===== src/rtl/ds_pkg.sv =====
// Shared types and default sizing for the DS sample FIFO.
package ds_pkg;

  typedef enum logic [1:0] {
    DS_IDLE = 2'd0,
    DS_REQ  = 2'd1,
    DS_FILL = 2'd2
  } ds_state_t;

  localparam int DS_FIFO_DEPTH = 32;
  localparam int DS_DMA_THRESH = 16;
  localparam int DS_DMA_BURST  = 4;

endpackage


===== src/rtl/ds_fifo_ram.sv =====
// Byte storage for the DS FIFO: up to four byte writes per cycle, one asynchronous read.
module ds_fifo_ram #(
  parameter int DEPTH_BYTES = 32,
  parameter int AW          = $clog2(DEPTH_BYTES)
) (
  input  logic          clock,
  input  logic [3:0]    byte_en,
  input  logic [AW-1:0] wr_addr,
  input  logic [31:0]   wr_data,
  input  logic [AW-1:0] rd_addr,
  output logic [7:0]    rd_data
);

  logic [7:0] mem [DEPTH_BYTES];

  // Byte k lands k slots after the write pointer; the address wraps naturally.
  always_ff @(posedge clock) begin
    for (int k = 0; k < 4; k++) begin
      if (byte_en[k]) begin
        mem[wr_addr + AW'(k)] <= wr_data[8*k +: 8];
      end
    end
  end

  assign rd_data = mem[rd_addr];

endmodule


===== src/rtl/ds_fifo.sv =====
// DS sample FIFO: timer-paced byte pops, word/halfword pushes, DMA refill request FSM.
// Defining DS_FIFO_ERR_EN adds the overflow/underflow pulse outputs.
module ds_fifo
  import ds_pkg::*;
#(
  parameter int DEPTH_BYTES = DS_FIFO_DEPTH,
  parameter int DMA_THRESH  = DS_DMA_THRESH,
  parameter int DMA_BURST   = DS_DMA_BURST
) (
  input  logic                         clock,
  input  logic                         reset_n,
  input  logic                         wr_en,
  input  logic                         wr_half,
  input  logic [31:0]                  wr_data,
  input  logic                         timer0_ovf,
  input  logic                         timer1_ovf,
  input  logic                         timer_num,
  input  logic                         fifo_reset,
  output logic [23:0]                  sample_out,
  output logic [$clog2(DEPTH_BYTES):0] count,
`ifdef DS_FIFO_ERR_EN
  output logic                         overflow,
  output logic                         underflow,
`endif
  output logic                         dma_req
);

  localparam int PW = $clog2(DEPTH_BYTES);
  localparam int CW = PW + 1;
  localparam int BW = $clog2(DMA_BURST + 1);

  logic [PW-1:0] wr_ptr, rd_ptr;
  logic [CW-1:0] free_bytes, push_n, count_nxt;
  logic [3:0]    byte_en;
  logic [7:0]    rd_byte;
  logic          sel_ovf, pop, accept;
  ds_state_t     state, state_nxt;
  logic [BW-1:0] beats, beats_nxt;

  function automatic logic [23:0] sext8(input logic signed [7:0] b);
    logic signed [23:0] w;
    w = 24'(b);
    return w;
  endfunction

  assign sel_ovf    = timer_num ? timer1_ovf : timer0_ovf;
  assign pop        = sel_ovf && (count != '0) && !fifo_reset;
  // Space is judged on the pre-pop count so a write never depends on a same-cycle pop.
  assign free_bytes = CW'(DEPTH_BYTES) - count;
  assign accept     = wr_en && !fifo_reset &&
                      (free_bytes >= (wr_half ? CW'(2) : CW'(4)));
  assign push_n     = accept ? (wr_half ? CW'(2) : CW'(4)) : '0;
  assign byte_en    = accept ? (wr_half ? 4'b0011 : 4'b1111) : 4'b0000;
  assign count_nxt  = count + push_n - {{(CW-1){1'b0}}, pop};

  ds_fifo_ram #(.DEPTH_BYTES(DEPTH_BYTES), .AW(PW)) u_ram (
    .clock   (clock),
    .byte_en (byte_en),
    .wr_addr (wr_ptr),
    .wr_data (wr_data),
    .rd_addr (rd_ptr),
    .rd_data (rd_byte)
  );

  always_ff @(posedge clock or negedge reset_n) begin
    if (!reset_n) begin
      wr_ptr     <= '0;
      rd_ptr     <= '0;
      count      <= '0;
      sample_out <= '0;
    end else if (fifo_reset) begin
      wr_ptr     <= '0;
      rd_ptr     <= '0;
      count      <= '0;
      sample_out <= '0;
    end else begin
      if (accept) wr_ptr <= wr_ptr + (wr_half ? PW'(2) : PW'(4));
      if (pop) begin
        rd_ptr     <= rd_ptr + PW'(1);
        sample_out <= sext8(rd_byte);
      end
      count <= count_nxt;
    end
  end

  always_ff @(posedge clock or negedge reset_n) begin
    if (!reset_n) begin
      state <= DS_IDLE;
      beats <= '0;
    end else begin
      state <= state_nxt;
      beats <= beats_nxt;
    end
  end

  // The write that moves REQ to FILL is the first beat of the burst.
  always_comb begin
    state_nxt = state;
    beats_nxt = beats;
    if (fifo_reset) begin
      state_nxt = DS_IDLE;
      beats_nxt = '0;
    end else begin
      case (state)
        DS_IDLE: begin
          if (pop && (count_nxt <= CW'(DMA_THRESH))) begin
            state_nxt = DS_REQ;
            beats_nxt = '0;
          end
        end
        DS_REQ, DS_FILL: begin
          if (accept) begin
            beats_nxt = beats + BW'(1);
            if ((beats_nxt == BW'(DMA_BURST)) || (count_nxt == CW'(DEPTH_BYTES))) begin
              state_nxt = DS_IDLE;
              beats_nxt = '0;
            end else begin
              state_nxt = DS_FILL;
            end
          end
        end
        default: begin
          state_nxt = DS_IDLE;
          beats_nxt = '0;
        end
      endcase
    end
  end

  assign dma_req = (state != DS_IDLE);

`ifdef DS_FIFO_ERR_EN
  always_ff @(posedge clock or negedge reset_n) begin
    if (!reset_n) begin
      overflow  <= 1'b0;
      underflow <= 1'b0;
    end else begin
      overflow  <= wr_en && !fifo_reset && !accept;
      underflow <= sel_ovf && !fifo_reset && (count == '0);
    end
  end
`endif

endmodule


===== config.mk =====
export PLATFORM = asap7
export DESIGN_NAME = ds_fifo
export DESIGN_NICKNAME = d
export VERILOG_FILES = /design/src/rtl/ds_pkg.sv /design/src/rtl/ds_fifo_ram.sv /design/src/rtl/ds_fifo.sv
export SDC_FILE = /design/constraint.sdc
export NUM_CORES = 1
export LEC_CHECK = 0
export BUFFER_PORTS_ARGS = -buffer_cell BUFx2_ASAP7_75t_R
export CORE_AREA = 1 1 19.9 20.1
export CORNER = WC
export DETAILED_ROUTE_END_ITERATION = 7
export DIE_AREA = 0 0 20.9 21.1
export MAX_ROUTING_LAYER = M5
export PLACE_DENSITY = 0.85
export SYNTH_ARGS = -nofsm -noshare
export SYNTH_HDL_FRONTEND = slang
export SYNTH_SLANG_ARGS = --single-unit

===== constraint.sdc =====
# times in ps, capacitances in fF
create_clock -name clock -period 2370 [get_ports clock]
set_input_delay 118.5 -clock clock [delete_from_list [all_inputs] [get_ports clock]]
set_output_delay 118.5 -clock clock [all_outputs]
set_load 10 [all_outputs]

### Word-level counts from Yosys, hierarchy flattened

Memory sizes are Yosys's and may differ from the RTL's.
Cells that the tools add are included.

| word-level totals | value |
|---|---|
| flip-flop bits (word level) | 45 |
| RAM bits | 256 |
| input bits | 40 |
| output and inout port bits | 31 |
| word-level logic and storage cells | 69 |
| memories kept | 1 |

| cells by class | value |
|---|---|
| add/subtract/negate cells | 9 |
| $lt $le $gt $ge | 2 |
| eq/ne operators | 6 |
| mux-type cells | 31 |
| reduce and logical (&&, ||, !) cells | 14 |

Memories:

| memory | words | bits a word | read ports | clocked after Yosys merged registers in | write ports | RTL line | text |
|---|---|---|---|---|---|---|---|
| u_ram.mem | 32 | 8 | 1 | 0 | 4 | ds_fifo_ram.sv:14 | `logic [7:0] mem [DEPTH_BYTES];` |

Operators with widths:

| operator | number |
|---|---|
| $mux 24 | 2 |
| $mux 3 | 7 |
| $mux 5 | 4 |
| $add 5x1->5 const B | 2 |
| $add 5x2->5 const B | 2 |
| $mux 1 | 9 |
| $mux 2 | 4 |
| $mux 4 | 2 |
| $add 6x3->6 | 1 |
| $eq 6x6->1 const B | 1 |
| $ge 6x6->1 | 1 |
| $le 6x5->1 const B | 1 |
| $mux 6 | 1 |
| $ne 3x3->1 const B | 2 |
| $pmux 3 s2 | 1 |
| $reduce_bool 2->1 | 3 |
| $reduce_bool 6->1 | 1 |
| $sub 6x1->6 | 1 |
| $sub 6x6->6 const A | 1 |
| $add 5x3->5 | 1 |
| $logic_and 1x1->1 | 5 |
| $pmux 2 s2 | 1 |
| $add 3x1->3 const B | 1 |
| $eq 3x3->1 const B | 1 |
| 7 further kinds | 7 |

### Longest topological paths before layout

Gate-level depths: netlist of the first run.

| logic depth | value |
|---|---|
| depth in word-level cells | 12 |
| gate-level depth with buffers | 16 |

### Modules after synthesis

From an unflattened synthesis of the first run, not the netlist that was laid out.

| second synthesis, totals | value |
|---|---|
| cells, all modules | 2,902 |
| area, all modules | 354.702 um^2 |

By module, submodules not included:

| module | instances | cells an instance | area each (um^2) | seq. area each (um^2) |
|---|---|---|---|---|
| ds_fifo_ram | 1 | 2,680 | 326.111 | 74.650 |
| ds_fifo | 1 | 222 | 28.591 | 10.614 |

### Worst setup path after synthesis of the first run

OpenSTA, ideal clock, no wires.

| path | value |
|---|---|
| path kind | register to register |
| start | reg count[5] |
| end | reg beats[2] |
| library setup time | 34.0 ps |
| data arrival time | 828.9 ps |
| setup slack | 1,507.1 ps |
| stages on the path, launching flop included | 16 |
| buffers on the path | 0 |
| clock period less this slack | 862.9 ps |
| cell sequence | DFFASRHQNx1 > INVx1 > OR5x1 > AND3x1 > XNOR2x2 > OR2x2 > FAx1 > INVx1 > AND3x1 > OA211x2 > AO21x1 > XNOR2x2 > AND2x2 > AOI21x1 > OA21x2 > OA21x2 |

| on the way | value |
|---|---|
| cells in the longest elaborated chain, start to end | 12 |

RTL lines:

| item | RTL line | text |
|---|---|---|
| start, declared | ds_fifo.sv:20 | `output logic [$clog2(DEPTH_BYTES):0] count,` |
| start signal, assigned | ds_fifo.sv:82 | `count <= count_nxt;` |
| branches (longest 12 deep; another with $sub 6x6->6) | n/a |  |
| end signal, assigned | ds_fifo.sv:92 | `beats <= beats_nxt;` |
| end, declared | ds_fifo.sv:38 | `logic [BW-1:0] beats, beats_nxt;` |

Several ways; the timed one is not identified. The select of a mux whose other input is x is not followed.
A chain may end at the register's enable or synchronous reset.

### Final worst setup path of the first run

| path | value |
|---|---|
| start | reg count[2] |
| end | reg beats[2] |

Same word-level chain as after synthesis.

==> results.txt, run 1 <==
kind of critical path -> reg2reg
final setup margin -> 1488 ps
Overflow after GRT -> 0
port bufs -> 70
Worst-Margin Slew -> 268 ps
DR WL/cell -> 3.23 um
die area -> 441 um2
worst-skew pair later-pin latency -> 142 ps
TritonCTS clock tree -> done
M4 WL post-DR -> 1300 um
crit-path max FO -> 9
stages on the worst setup path -> 15
M3 wire length -> 3020 um
post-DP HPWL -> 3830 um
Synth Register Bits -> 284
drt first pass iters -> 4
largest net degree at the start of global routing -> 60
post-cts sizing count -> 0
final core utilization -> 67.4%
Yosys cell types -> 48
maxcap violations -> 0
die span in y -> 21.1 um
Final ANT Viol Nets -> 0
vias in the first global route -> 15500
share of cells above drive strength 1 -> 33.7%
area grow syn2layout -> 2.02%
FF-to-FF setup slack -> 1488 ps
Mapped Cells -> 1839
sequential area share after synthesis -> 36.3%
dpl ws -> 1478 ps
Slowest-stage cell, CP -> DFFASRHQNx1
Buf/Inv on CP -> 1
Inserted Diodes -> 0
Worst VDD drop -> 0.509 mV
Slew Viols, Final -> 0
CP startpoint -> count[2]
drt total wl -> 6340 um
CP cell instances -> AND5x2 -> AOI211x1 -> AND3x1 -> XNOR2x2 -> OR2x2 -> FAx1 -> INVx1 -> AND3x1 -> OA211x2 -> AO21x1 -> XNOR2x2 -> AND2x2 -> AOI21x1 -> OA21x2 -> OA21x2
CTS HTree Levels -> 2
via count -> 18300
endpoint class of the critical path -> flip-flop
Worst path max stage delay -> 134 ps
Crit path required time -> 2484 ps
Worst Hold Class -> in2async
setup tns final -> 0 ps
DR vias/cell -> 9.33
CTS clock-pin slew for the worst setup and hold paths -> 21 ps
dpl cells -> 1897
DIE WIDTH -> 20.9 um
Setup Buffers After CTS -> 0
routed length on M2 -> 1770 um
row count -> 70
Warnings, synthesis -> 1
IO Count -> 71
Leak -> 2790 nW
fin crit period -> 882 ps
fraction of registers with async set or reset after synthesis -> 9.86%
Hold Buf Count CTS -> 0
RSZ-0062 raised after global routing -> no
CTS Buffer Depth -> 3
Cell Area, Synth -> 235 um2
cell depth of the worst flop-to-flop path -> 15
CTS Root Cell -> BUFx4
Critical R2R Launch -> count[2]
Final Cycle Share -> 37.2%
Setup Skew -> 11.1 ps
GPL Wtd Cong -> 0.675
overall routing resource usage -> 21.8%
Finished Layout Cells -> 1961
DRT iter0 DRCs -> 909
Max-slew headroom -> 16.4%
Max Fclk -> 1.13 GHz
Num CTS Buffers -> 37
total core area -> 356 um2
final hold viol count -> 0
Worst EP arrival -> 996 ps
Initial Utilization -> 66.0%
Top delay family on crit path -> simple AND/OR/NAND/NOR gates
status -> finished, final reports clean
clk sink count -> 284
crit path launch type -> flip-flop
# setup viols final -> 0
Nets -> 1837
Residual DRC -> 0
mean post-synth cell area -> 0.128 um2
pwr dens -> 1720 nW/um2
first-pass GRT wire length -> 9220 um
Main synth FF type -> DFFHQNx1
## Yosys cell counts, types with 14 or more instances
cell type,n,area [um2]
AO221x1,118,17.2
OR3x1,77,6.74
OA211x2,156,18.2
DFFHQNx1,256,74.6
NAND2x1,148,12.9
OR2x2,31,2.71
AND3x1,43,3.76
AO21x1,102,8.92
AO222x2,24,4.20
OA21x2,86,8.78
NOR2x1,151,13.2
AO221x2,20,3.21
INVx1,174,7.61
BUFx2,166,12.1
AO32x1,14,1.63
AND2x2,87,7.61
AOI21x1,22,2.57
DFFASRHQNx1,28,10.6
OAI22x1,14,2.04
## logic make-up after synthesis
kind of cell    share of synthesized area [%]
xor+xnor                                0.893
flops                                    36.3
compound gates                           31.3
simple gates                             21.4
buf+inv                                  9.97
fa+ha+maj                               0.143
other cells                            0.0186
## cells in the final DEF, fill, tap and decap left out, types with 20 or more instances in the layout
cell type	instances
OA21x2	86
AO222x2	24
OR2x2	31
OA211x2	156
AND3x1	43
TIEHIx1	28
NAND2x1	148
DFFASRHQNx1	28
AO21x1	102
AOI21x1	22
OR3x1	77
AND2x2	87
INVx1	172
BUFx2	99
NOR2x1	151
AO221x1	118
AO221x2	20
BUFx8	34
DFFHQNx1	256
## sequential cells by signal (all words and copies together) (netlist names)
register,cells
beats,3
rd_ptr,5
count,6
u_ram.mem,256
wr_ptr,4
state,2
sample_out,8
## report_power, final
group          internal (W)   total, W  switching, W
Clock             0.0000502  0.0000902     0.0000399
Combinational     0.0000783   0.000161     0.0000813
Sequential         0.000145   0.000161     0.0000154
## layer usage
metal	track usage (%)	part of all wire, %	vias up
M6	-	0	0
M2	38.9	28	9452
M3	33.9	48	2171
M4	5.27	21	272
M7	-	0	-
M5	3.78	3.9	0
M1	-	-	6404
## path summary, 6_finish.rpt
kind                                        end
min in group clock                    wr_ptr[3]
worst min-delay path                   state[1]
worst max-delay path                   beats[2]
worst min register to register  u_ram.mem[1][2]
worst max register to register         beats[2]
max in group asynchronous             rd_ptr[0]
## cell type report
| cell class | instances | area (um2) |
|---|---|---|
| Multi-Input combinational cell | 1181 | 126 |
| Fill cell | 1733 | 116 |
| Sequential cell | 284 | 85.3 |
| Timing Repair Buffer | 89 | 6.66 |
| Clock inverter | 2 | 0.117 |
| Tie cell | 28 | 1.22 |
| Inverter | 175 | 7.71 |
| Tap cell | 140 | 4.08 |
| Clock buffer | 62 | 8.44 |
## through the flow
step / total power, W / area, um2 / hold slack, ps
2_1_floorplan: 0.000307 / 236 / 74.5
3_3_place_gp: 0.000321 / 231 / 76.0
3_5_place_dp: 0.000323 / 231 / 77.4
4_1_cts: 0.000410 / 240 / 17.0
5_1_grt: 0.000422 / 240 / 14.3
6_report: 0.000413 / 240 / 16.2
(Power assumes the default switching activity.)
==> run 2: changes to the inputs <==
Settings changed: CORE_AREA 1 1 19.9 20.1 to 1 1 20.6 20.8, DIE_AREA 0 0 20.9 21.1 to 0 0 21.6 21.8, PLACE_DENSITY 0.85 to 0.8.
Clock period 2370 ps to 904 ps, I/O delays scaled along.
==> run 2 against run 1 <==
  * Maximum frequency grew 2.3%
  * Final cell count is 3.3% higher
  * Utilization decreased by 3.8 points
  * Combinational power grew to 2.7 times the previous value
  * Global-route usage down 0.76 points
  * Non-clock buffer count increased by 54
  * Routed wire length is 2.4% higher
  * Critical path depth unchanged
  * Highest routed layer unchanged
==> results.txt, run 2 (synthesized netlist as in run 1, its figures left out) <==
Max-slew headroom -> 10.1% (was 16.4%)
port bufs -> 70 (unchanged)
placed cell area -> 232 um2 (was 231 um2)
Worst-Margin Slew -> 288 ps (was 268 ps)
Worst Hold Class -> in2async (unchanged)
fin crit period -> 862 ps (was 882 ps)
DRT iter0 DRCs -> 816 (was 909)
share of cells above drive strength 1 -> 35.8% (was 33.7%)
via count -> 18700 (was 18300)
DIE WIDTH -> 21.6 um (was 20.9 um)
CTS HTree Levels -> 2 (unchanged)
overall routing resource usage -> 21.1% (was 21.8%)
TritonCTS clock tree -> done (unchanged)
commonest non-fill, non-tap cells in the layout -> 256 x DFFHQNx1, 171 x INVx1, 157 x BUFx2, 156 x OA211x2, 151 x NOR2x1 (was 256 x DFFHQNx1, 172 x INVx1, 156 x OA211x2, 151 x NOR2x1, 148 x NAND2x1)
DR vias/cell -> 9.21 (was 9.33)
die span in y -> 21.8 um (was 21.1 um)
Residual DRC -> 0 (unchanged)
# setup viols final -> 0 (unchanged)
GPL Wtd Cong -> 0.681 (was 0.675)
DR WL/cell -> 3.20 um (was 3.23 um)
total power -> 0.00110 W (was 0.000413 W)
Worst VDD drop -> 1.85 mV (was 0.509 mV)
Max Fclk -> 1.16 GHz (was 1.13 GHz)
total core area -> 385 um2 (was 356 um2)
drt first pass iters -> 4 (unchanged)
clk sink count -> 284 (unchanged)
RSZ-0062 raised after global routing -> no (unchanged)
Initial Utilization -> 61.0% (was 66.0%)
Leak -> 2870 nW (was 2790 nW)
Worst EP arrival -> 977 ps (was 996 ps)
Final ANT Viol Nets -> 0 (unchanged)
Regs by FF count -> u_ram.mem x256, sample_out x8, count x6 (unchanged)
max reg flops -> 256 (unchanged)
Setup Skew -> 13.4 ps (was 11.1 ps)
largest net degree at the start of global routing -> 100 (was 60)
Nets -> 1892 (was 1837)
CTS Buffer Depth -> 3 (unchanged)
Slew Viols, Final -> 0 (unchanged)
maxcap violations -> 0 (unchanged)
FF/Latch Area -> 85.3 um2 (unchanged)
crit path launch type -> flip-flop (unchanged)
status -> finished, final reports clean (unchanged)
commonest non-fill, non-tap cell in the layout -> DFFHQNx1 (unchanged)
pwr dens -> 4500 nW/um2 (was 1720 nW/um2)
first-pass GRT wire length -> 9420 um (was 9220 um)
endpoint class of the critical path -> flip-flop (unchanged)
IO Count -> 71 (unchanged)
CTS clock-pin slew for the worst setup and hold paths -> 21 ps (about the same)
drt total wl -> 6490 um (was 6340 um)
vias in the first global route -> 16000 (was 15500)
kind of critical path -> reg2reg (unchanged)
Num CTS Buffers -> 38 (was 37)
area grow syn2layout -> 4.11% (was 2.02%)
setup tns final -> 0 ps (unchanged)
fillers -> 1920 (was 1733)
post-DP HPWL -> 3920 um (was 3830 um)
final instance area -> 245 um2 (was 240 um2)
Crit path required time -> 1020 ps (was 2484 ps)
Inserted Diodes -> 0 (unchanged)
die area -> 471 um2 (was 441 um2)
post-cts sizing count -> 0 (unchanged)
Overflow after GRT -> 0 (unchanged)
final hold viol count -> 0 (unchanged)
Setup Buffers After CTS -> 0 (unchanged)
CTS Root Cell -> BUFx4 (unchanged)
Largest Register -> u_ram.mem (unchanged)
row count -> 73 (was 70)
multi-input logic area -> 126 um2 (unchanged)
crit-path max FO -> 9 (unchanged)
worst-skew pair later-pin latency -> 146 ps (was 142 ps)
Final Cycle Share -> 95.3% (was 37.2%)
[run 2: final timing paths]
path,start,end,slack (ps),cells after the start
max in group asynchronous,reset_n,sample_out[0],833,4
worst max register to register,count[1],beats[2],42,15
min in group clock,wr_data[18],u_ram.mem[28][2],13,3
worst max-delay path,count[1],beats[2],42,15
worst min register to register,u_ram.mem[1][2],u_ram.mem[1][2],78,1
worst min-delay path,reset_n,state[0],12,4
[run 2: per-layer routing]
layer / up-vias / track usage, % / wire [um]
M3: 2008 / 33.7 / 3130
M2: 9849 / 36.6 / 1870
M5: 0 / 3.76 / 292
M1: 6518 / - / -
M6: 0 / - / 0
M4: 292 / 4.74 / 1200
M7: - / - / 0
[run 2: worst max-delay path, cell delays in order (launching register included)]
cell	delay [ps]
DFFASRHQNx1	137
AND2x2	56
OR5x1	98
AND3x1	52
XNOR2x2	49
OR2x2	41
FAx1	49
INVx1	34
AND3x1	31
OA211x2	53
AO21x1	37
XNOR2x2	46
AND2x2	35
AOI21x1	39
OA21x2	44
OA21x2	29
[run 2: cell type report]
cell class / instances / area share [%]
Multi-Input combinational cell: 1181 / 51.6
Sequential cell: 284 / 34.8
Timing Repair Buffer: 143 / 4.32
Clock buffer: 66 / 3.74
Inverter: 175 / 3.15
Tap cell: 146 / 1.74
Tie cell: 28 / 0.500
Clock inverter: 3 / 0.0893
[run 2: what timing repair did]
action                                  4_1_cts  5_1_grt
endpoints found under the hold margin       170       18
endpoints found under the setup margin        0        0
hold buffers                                 39        6
[run 2: metrics by stage]
| stage | util [%] | cells | setup WS (ps) | hold slack [ps] |
|---|---|---|---|---|
| global route | 63.5 | 2026 | 26.7 | 5.91 |
| floorplan | - | 1866 | 41.1 | 17.0 |
| global placement | 60.3 | 1912 | 69.5 | 76.4 |
| detailed placement | 60.3 | 1912 | 50.1 | 77.5 |
| finish | 63.5 | 2026 | 42.3 | 12.3 |
| CTS | 63.4 | 2020 | 48.6 | 0.237 |
[run 2: where the power goes]
group	internal, W	switching (W)	leakage, nW
registers	0.000381	0.0000384	839
clock network	0.000144	0.000110	166
logic	0.000208	0.000217	1860
total	0.000733	0.000365	2870
==> run 3: changes to the inputs <==
Settings changed: RECOVER_POWER set to 50.
==> run 3 against run 2 <==
  * The run now ends with slew limit unresolved
  * Maximum frequency up 0.58%
  * Combinational power hardly changed
  * Cell area fell by 0.23%
  * Via count grew 0.11%
  * Final cell count stayed put
  * Count of clock-buffer cells in the layout stayed put
  * Power hardly changed
  * Register-to-register slack improved by 5 ps
  * Worst setup slack improved by 5.0 ps
  * Utilization shrank 0.15 points
  * Worst hold slack got worse by 0.69 ps
  * Clock power barely moved
  * Largest power group unchanged
==> results.txt, run 3 (synthesized netlist as in run 1, its figures left out) <==
status -> finished with violations (was finished, final reports clean)
failing checks -> slew limit
CP cell instances -> OR2x2 -> OR5x1 -> AND3x1 -> XNOR2x2 -> OR2x2 -> FAx1 -> INVx1 -> AND3x1 -> OA211x2 -> AO21x1 -> XNOR2x2 -> AND2x2 -> AOI21x1 -> OA21x2 -> OA21x2 (was AND2x2 -> OR5x1 -> AND3x1 -> XNOR2x2 -> OR2x2 -> FAx1 -> INVx1 -> AND3x1 -> OA211x2 -> AO21x1 -> XNOR2x2 -> AND2x2 -> AOI21x1 -> OA21x2 -> OA21x2)
CTS Root Cell -> BUFx4 (unchanged)
Worst EP arrival -> 973 ps (was 977 ps)
Nets -> 1892 (unchanged)
Buf/Inv on CP -> 1 (unchanged)
die span in y -> 21.8 um (unchanged)
Top delay family on crit path -> simple AND/OR/NAND/NOR gates (unchanged)
Regs by FF count -> u_ram.mem x256, sample_out x8, count x6 (unchanged)
maxcap violations -> 0 (unchanged)
row count -> 73 (unchanged)
overall routing resource usage -> 21.1% (unchanged)
Final ANT Viol Nets -> 0 (unchanged)
clk sink count -> 284 (unchanged)
Worst-Margin Slew -> 518 ps (was 288 ps)
commonest non-fill, non-tap cell in the layout -> DFFHQNx1 (unchanged)
Residual DRC -> 0 (unchanged)
DR WL/cell -> 3.20 um (about the same)
post-DP HPWL -> 3920 um (unchanged)
Final Cycle Share -> 94.8% (was 95.3%)
TritonCTS clock tree -> done (unchanged)
first-pass GRT wire length -> 9420 um (unchanged)
area grow syn2layout -> 3.87% (was 4.11%)
CTS clock-pin slew for the worst setup and hold paths -> 22 ps (was 21 ps)
CTS HTree Levels -> 2 (unchanged)
Worst path max stage delay -> 132 ps (was 137 ps)
Leak -> 2860 nW (was 2870 nW)
stages on the worst setup path -> 15 (unchanged)
DRT iter0 DRCs -> 840 (was 816)
port bufs -> 70 (unchanged)
M3 wire length -> 3150 um (was 3130 um)
IO Count -> 71 (unchanged)
commonest non-fill, non-tap cells in the layout -> 256 x DFFHQNx1, 171 x INVx1, 158 x BUFx2, 156 x OA211x2, 152 x NOR2x1 (was 256 x DFFHQNx1, 171 x INVx1, 157 x BUFx2, 156 x OA211x2, 151 x NOR2x1)
largest net degree at the start of global routing -> 100 (unchanged)
Inserted Diodes -> 0 (unchanged)
endpoint class of the critical path -> flip-flop (unchanged)
dpl ws -> 50.1 ps (unchanged)
Setup Skew -> 13.6 ps (was 13.4 ps)
post-cts sizing count -> 0 (unchanged)
via count -> 18700 (about the same)
Largest Register -> u_ram.mem (unchanged)
Slew Viols, Final -> 80 (was 0)
CTS Buffer Depth -> 3 (unchanged)
max reg flops -> 256 (unchanged)
Critical Path Sink -> beats[2] (unchanged)
DIE WIDTH -> 21.6 um (unchanged)
Max-slew headroom -> -61.8% (was 10.1%)
# setup viols final -> 0 (unchanged)
Overflow after GRT -> 0 (unchanged)
DR vias/cell -> 9.22 (was 9.21)
cell depth of the worst flop-to-flop path -> 15 (unchanged)
worst-skew pair later-pin latency -> 146 ps (about the same)
Worst Hold Class -> in2async (unchanged)
kind of critical path -> reg2reg (unchanged)
Slowest-stage cell, CP -> DFFASRHQNx1 (unchanged)
final setup margin -> 47.3 ps (was 42.3 ps)
vias in the first global route -> 16000 (unchanged)
setup tns final -> 0 ps (unchanged)
routed length on M2 -> 1830 um (was 1870 um)
total power -> 0.00110 W (about the same)
crit-path max FO -> 8 (was 9)
M4 WL post-DR -> 1240 um (was 1200 um)
final core utilization -> 63.4% (was 63.5%)
drt first pass iters -> 6 (was 4)
Setup Buffers After CTS -> 0 (unchanged)
crit path launch type -> flip-flop (unchanged)
Hold Buf Count CTS -> 39 (unchanged)
pwr dens -> 4510 nW/um2 (was 4500 nW/um2)
Crit path required time -> 1020 ps (about the same)
final hold viol count -> 0 (unchanged)
FF-to-FF setup slack -> 47 ps (was 42 ps)
Num CTS Buffers -> 38 (unchanged)
total core area -> 385 um2 (unchanged)
drt total wl -> 6480 um (was 6490 um)
fin crit period -> 857 ps (was 862 ps)
share of cells above drive strength 1 -> 35.5% (was 35.8%)
Initial Utilization -> 61.0% (unchanged)
R2R Path End -> beats[2] (unchanged)
RSZ-0062 raised after global routing -> no (unchanged)
die area -> 471 um2 (unchanged)
Worst VDD drop -> 1.85 mV (about the same)
Worst Hold Slack -> 11.6 ps (was 12.3 ps)
GPL Wtd Cong -> 0.681 (unchanged)
CP startpoint -> count[3] (was count[1])
Critical R2R Launch -> count[3] (was count[1])
Max Fclk -> 1.17 GHz (was 1.16 GHz)
## run 3: layout make-up
| class | instances | area (um2) |
|---|---|---|
| Sequential cell | 284 | 85.3 |
| Clock buffer | 66 | 9.16 |
| Tap cell | 146 | 4.26 |
| Clock inverter | 3 | 0.219 |
| Timing Repair Buffer | 143 | 10.5 |
| Multi-Input combinational cell | 1181 | 126 |
| Fill cell | 1924 | 141 |
| Tie cell | 28 | 1.22 |
| Inverter | 175 | 7.71 |
## run 3: worst reg2reg max path: stages, from the launching register on
cell	delay [ps]
DFFASRHQNx1	132
OR2x2	56
OR5x1	100
AND3x1	51
XNOR2x2	49
OR2x2	41
FAx1	50
INVx1	35
AND3x1	32
OA211x2	53
AO21x1	37
XNOR2x2	47
AND2x2	35
AOI21x1	39
OA21x2	44
OA21x2	29
## run 3: power by group
group | internal, W | switching, W
clock | 0.000144 | 0.000110
sequential | 0.000381 | 0.0000382
combinational | 0.000208 | 0.000217
## run 3: stage by stage
stage,cells,instance area (um2)
after detailed placement,1912,232
after floorplan,1866,236
after global routing,2026,244
after global placement,1912,232
after CTS,2020,244
final,2026,244
## run 3: how the worst min path moves through the flow
stage | startpoint | end | slack, ps | cells after the start
after CTS | wr_data[6] | u_ram.mem[28][6] | 0.2 | 2
after global placement | u_ram.mem[1][1] | u_ram.mem[1][1] | 76 | 1
after floorplan | reset_n | beats[0] | 17 | 0
after detailed placement | u_ram.mem[1][5] | u_ram.mem[1][5] | 77 | 1
final | reset_n | state[0] | 12 | 4
after global routing | wr_data[17] | u_ram.mem[4][1] | 6 | 3
## run 3: routing by layer
layer  share of wire (%)  track usage [%]  vias up
M7                     0                -        -
M5                   4.0             3.76        0
M3                    49             33.7     2080
M1                     -                -     6518
M6                     0                -        0
M4                    19             4.74      270
M2                    28             36.6     9819
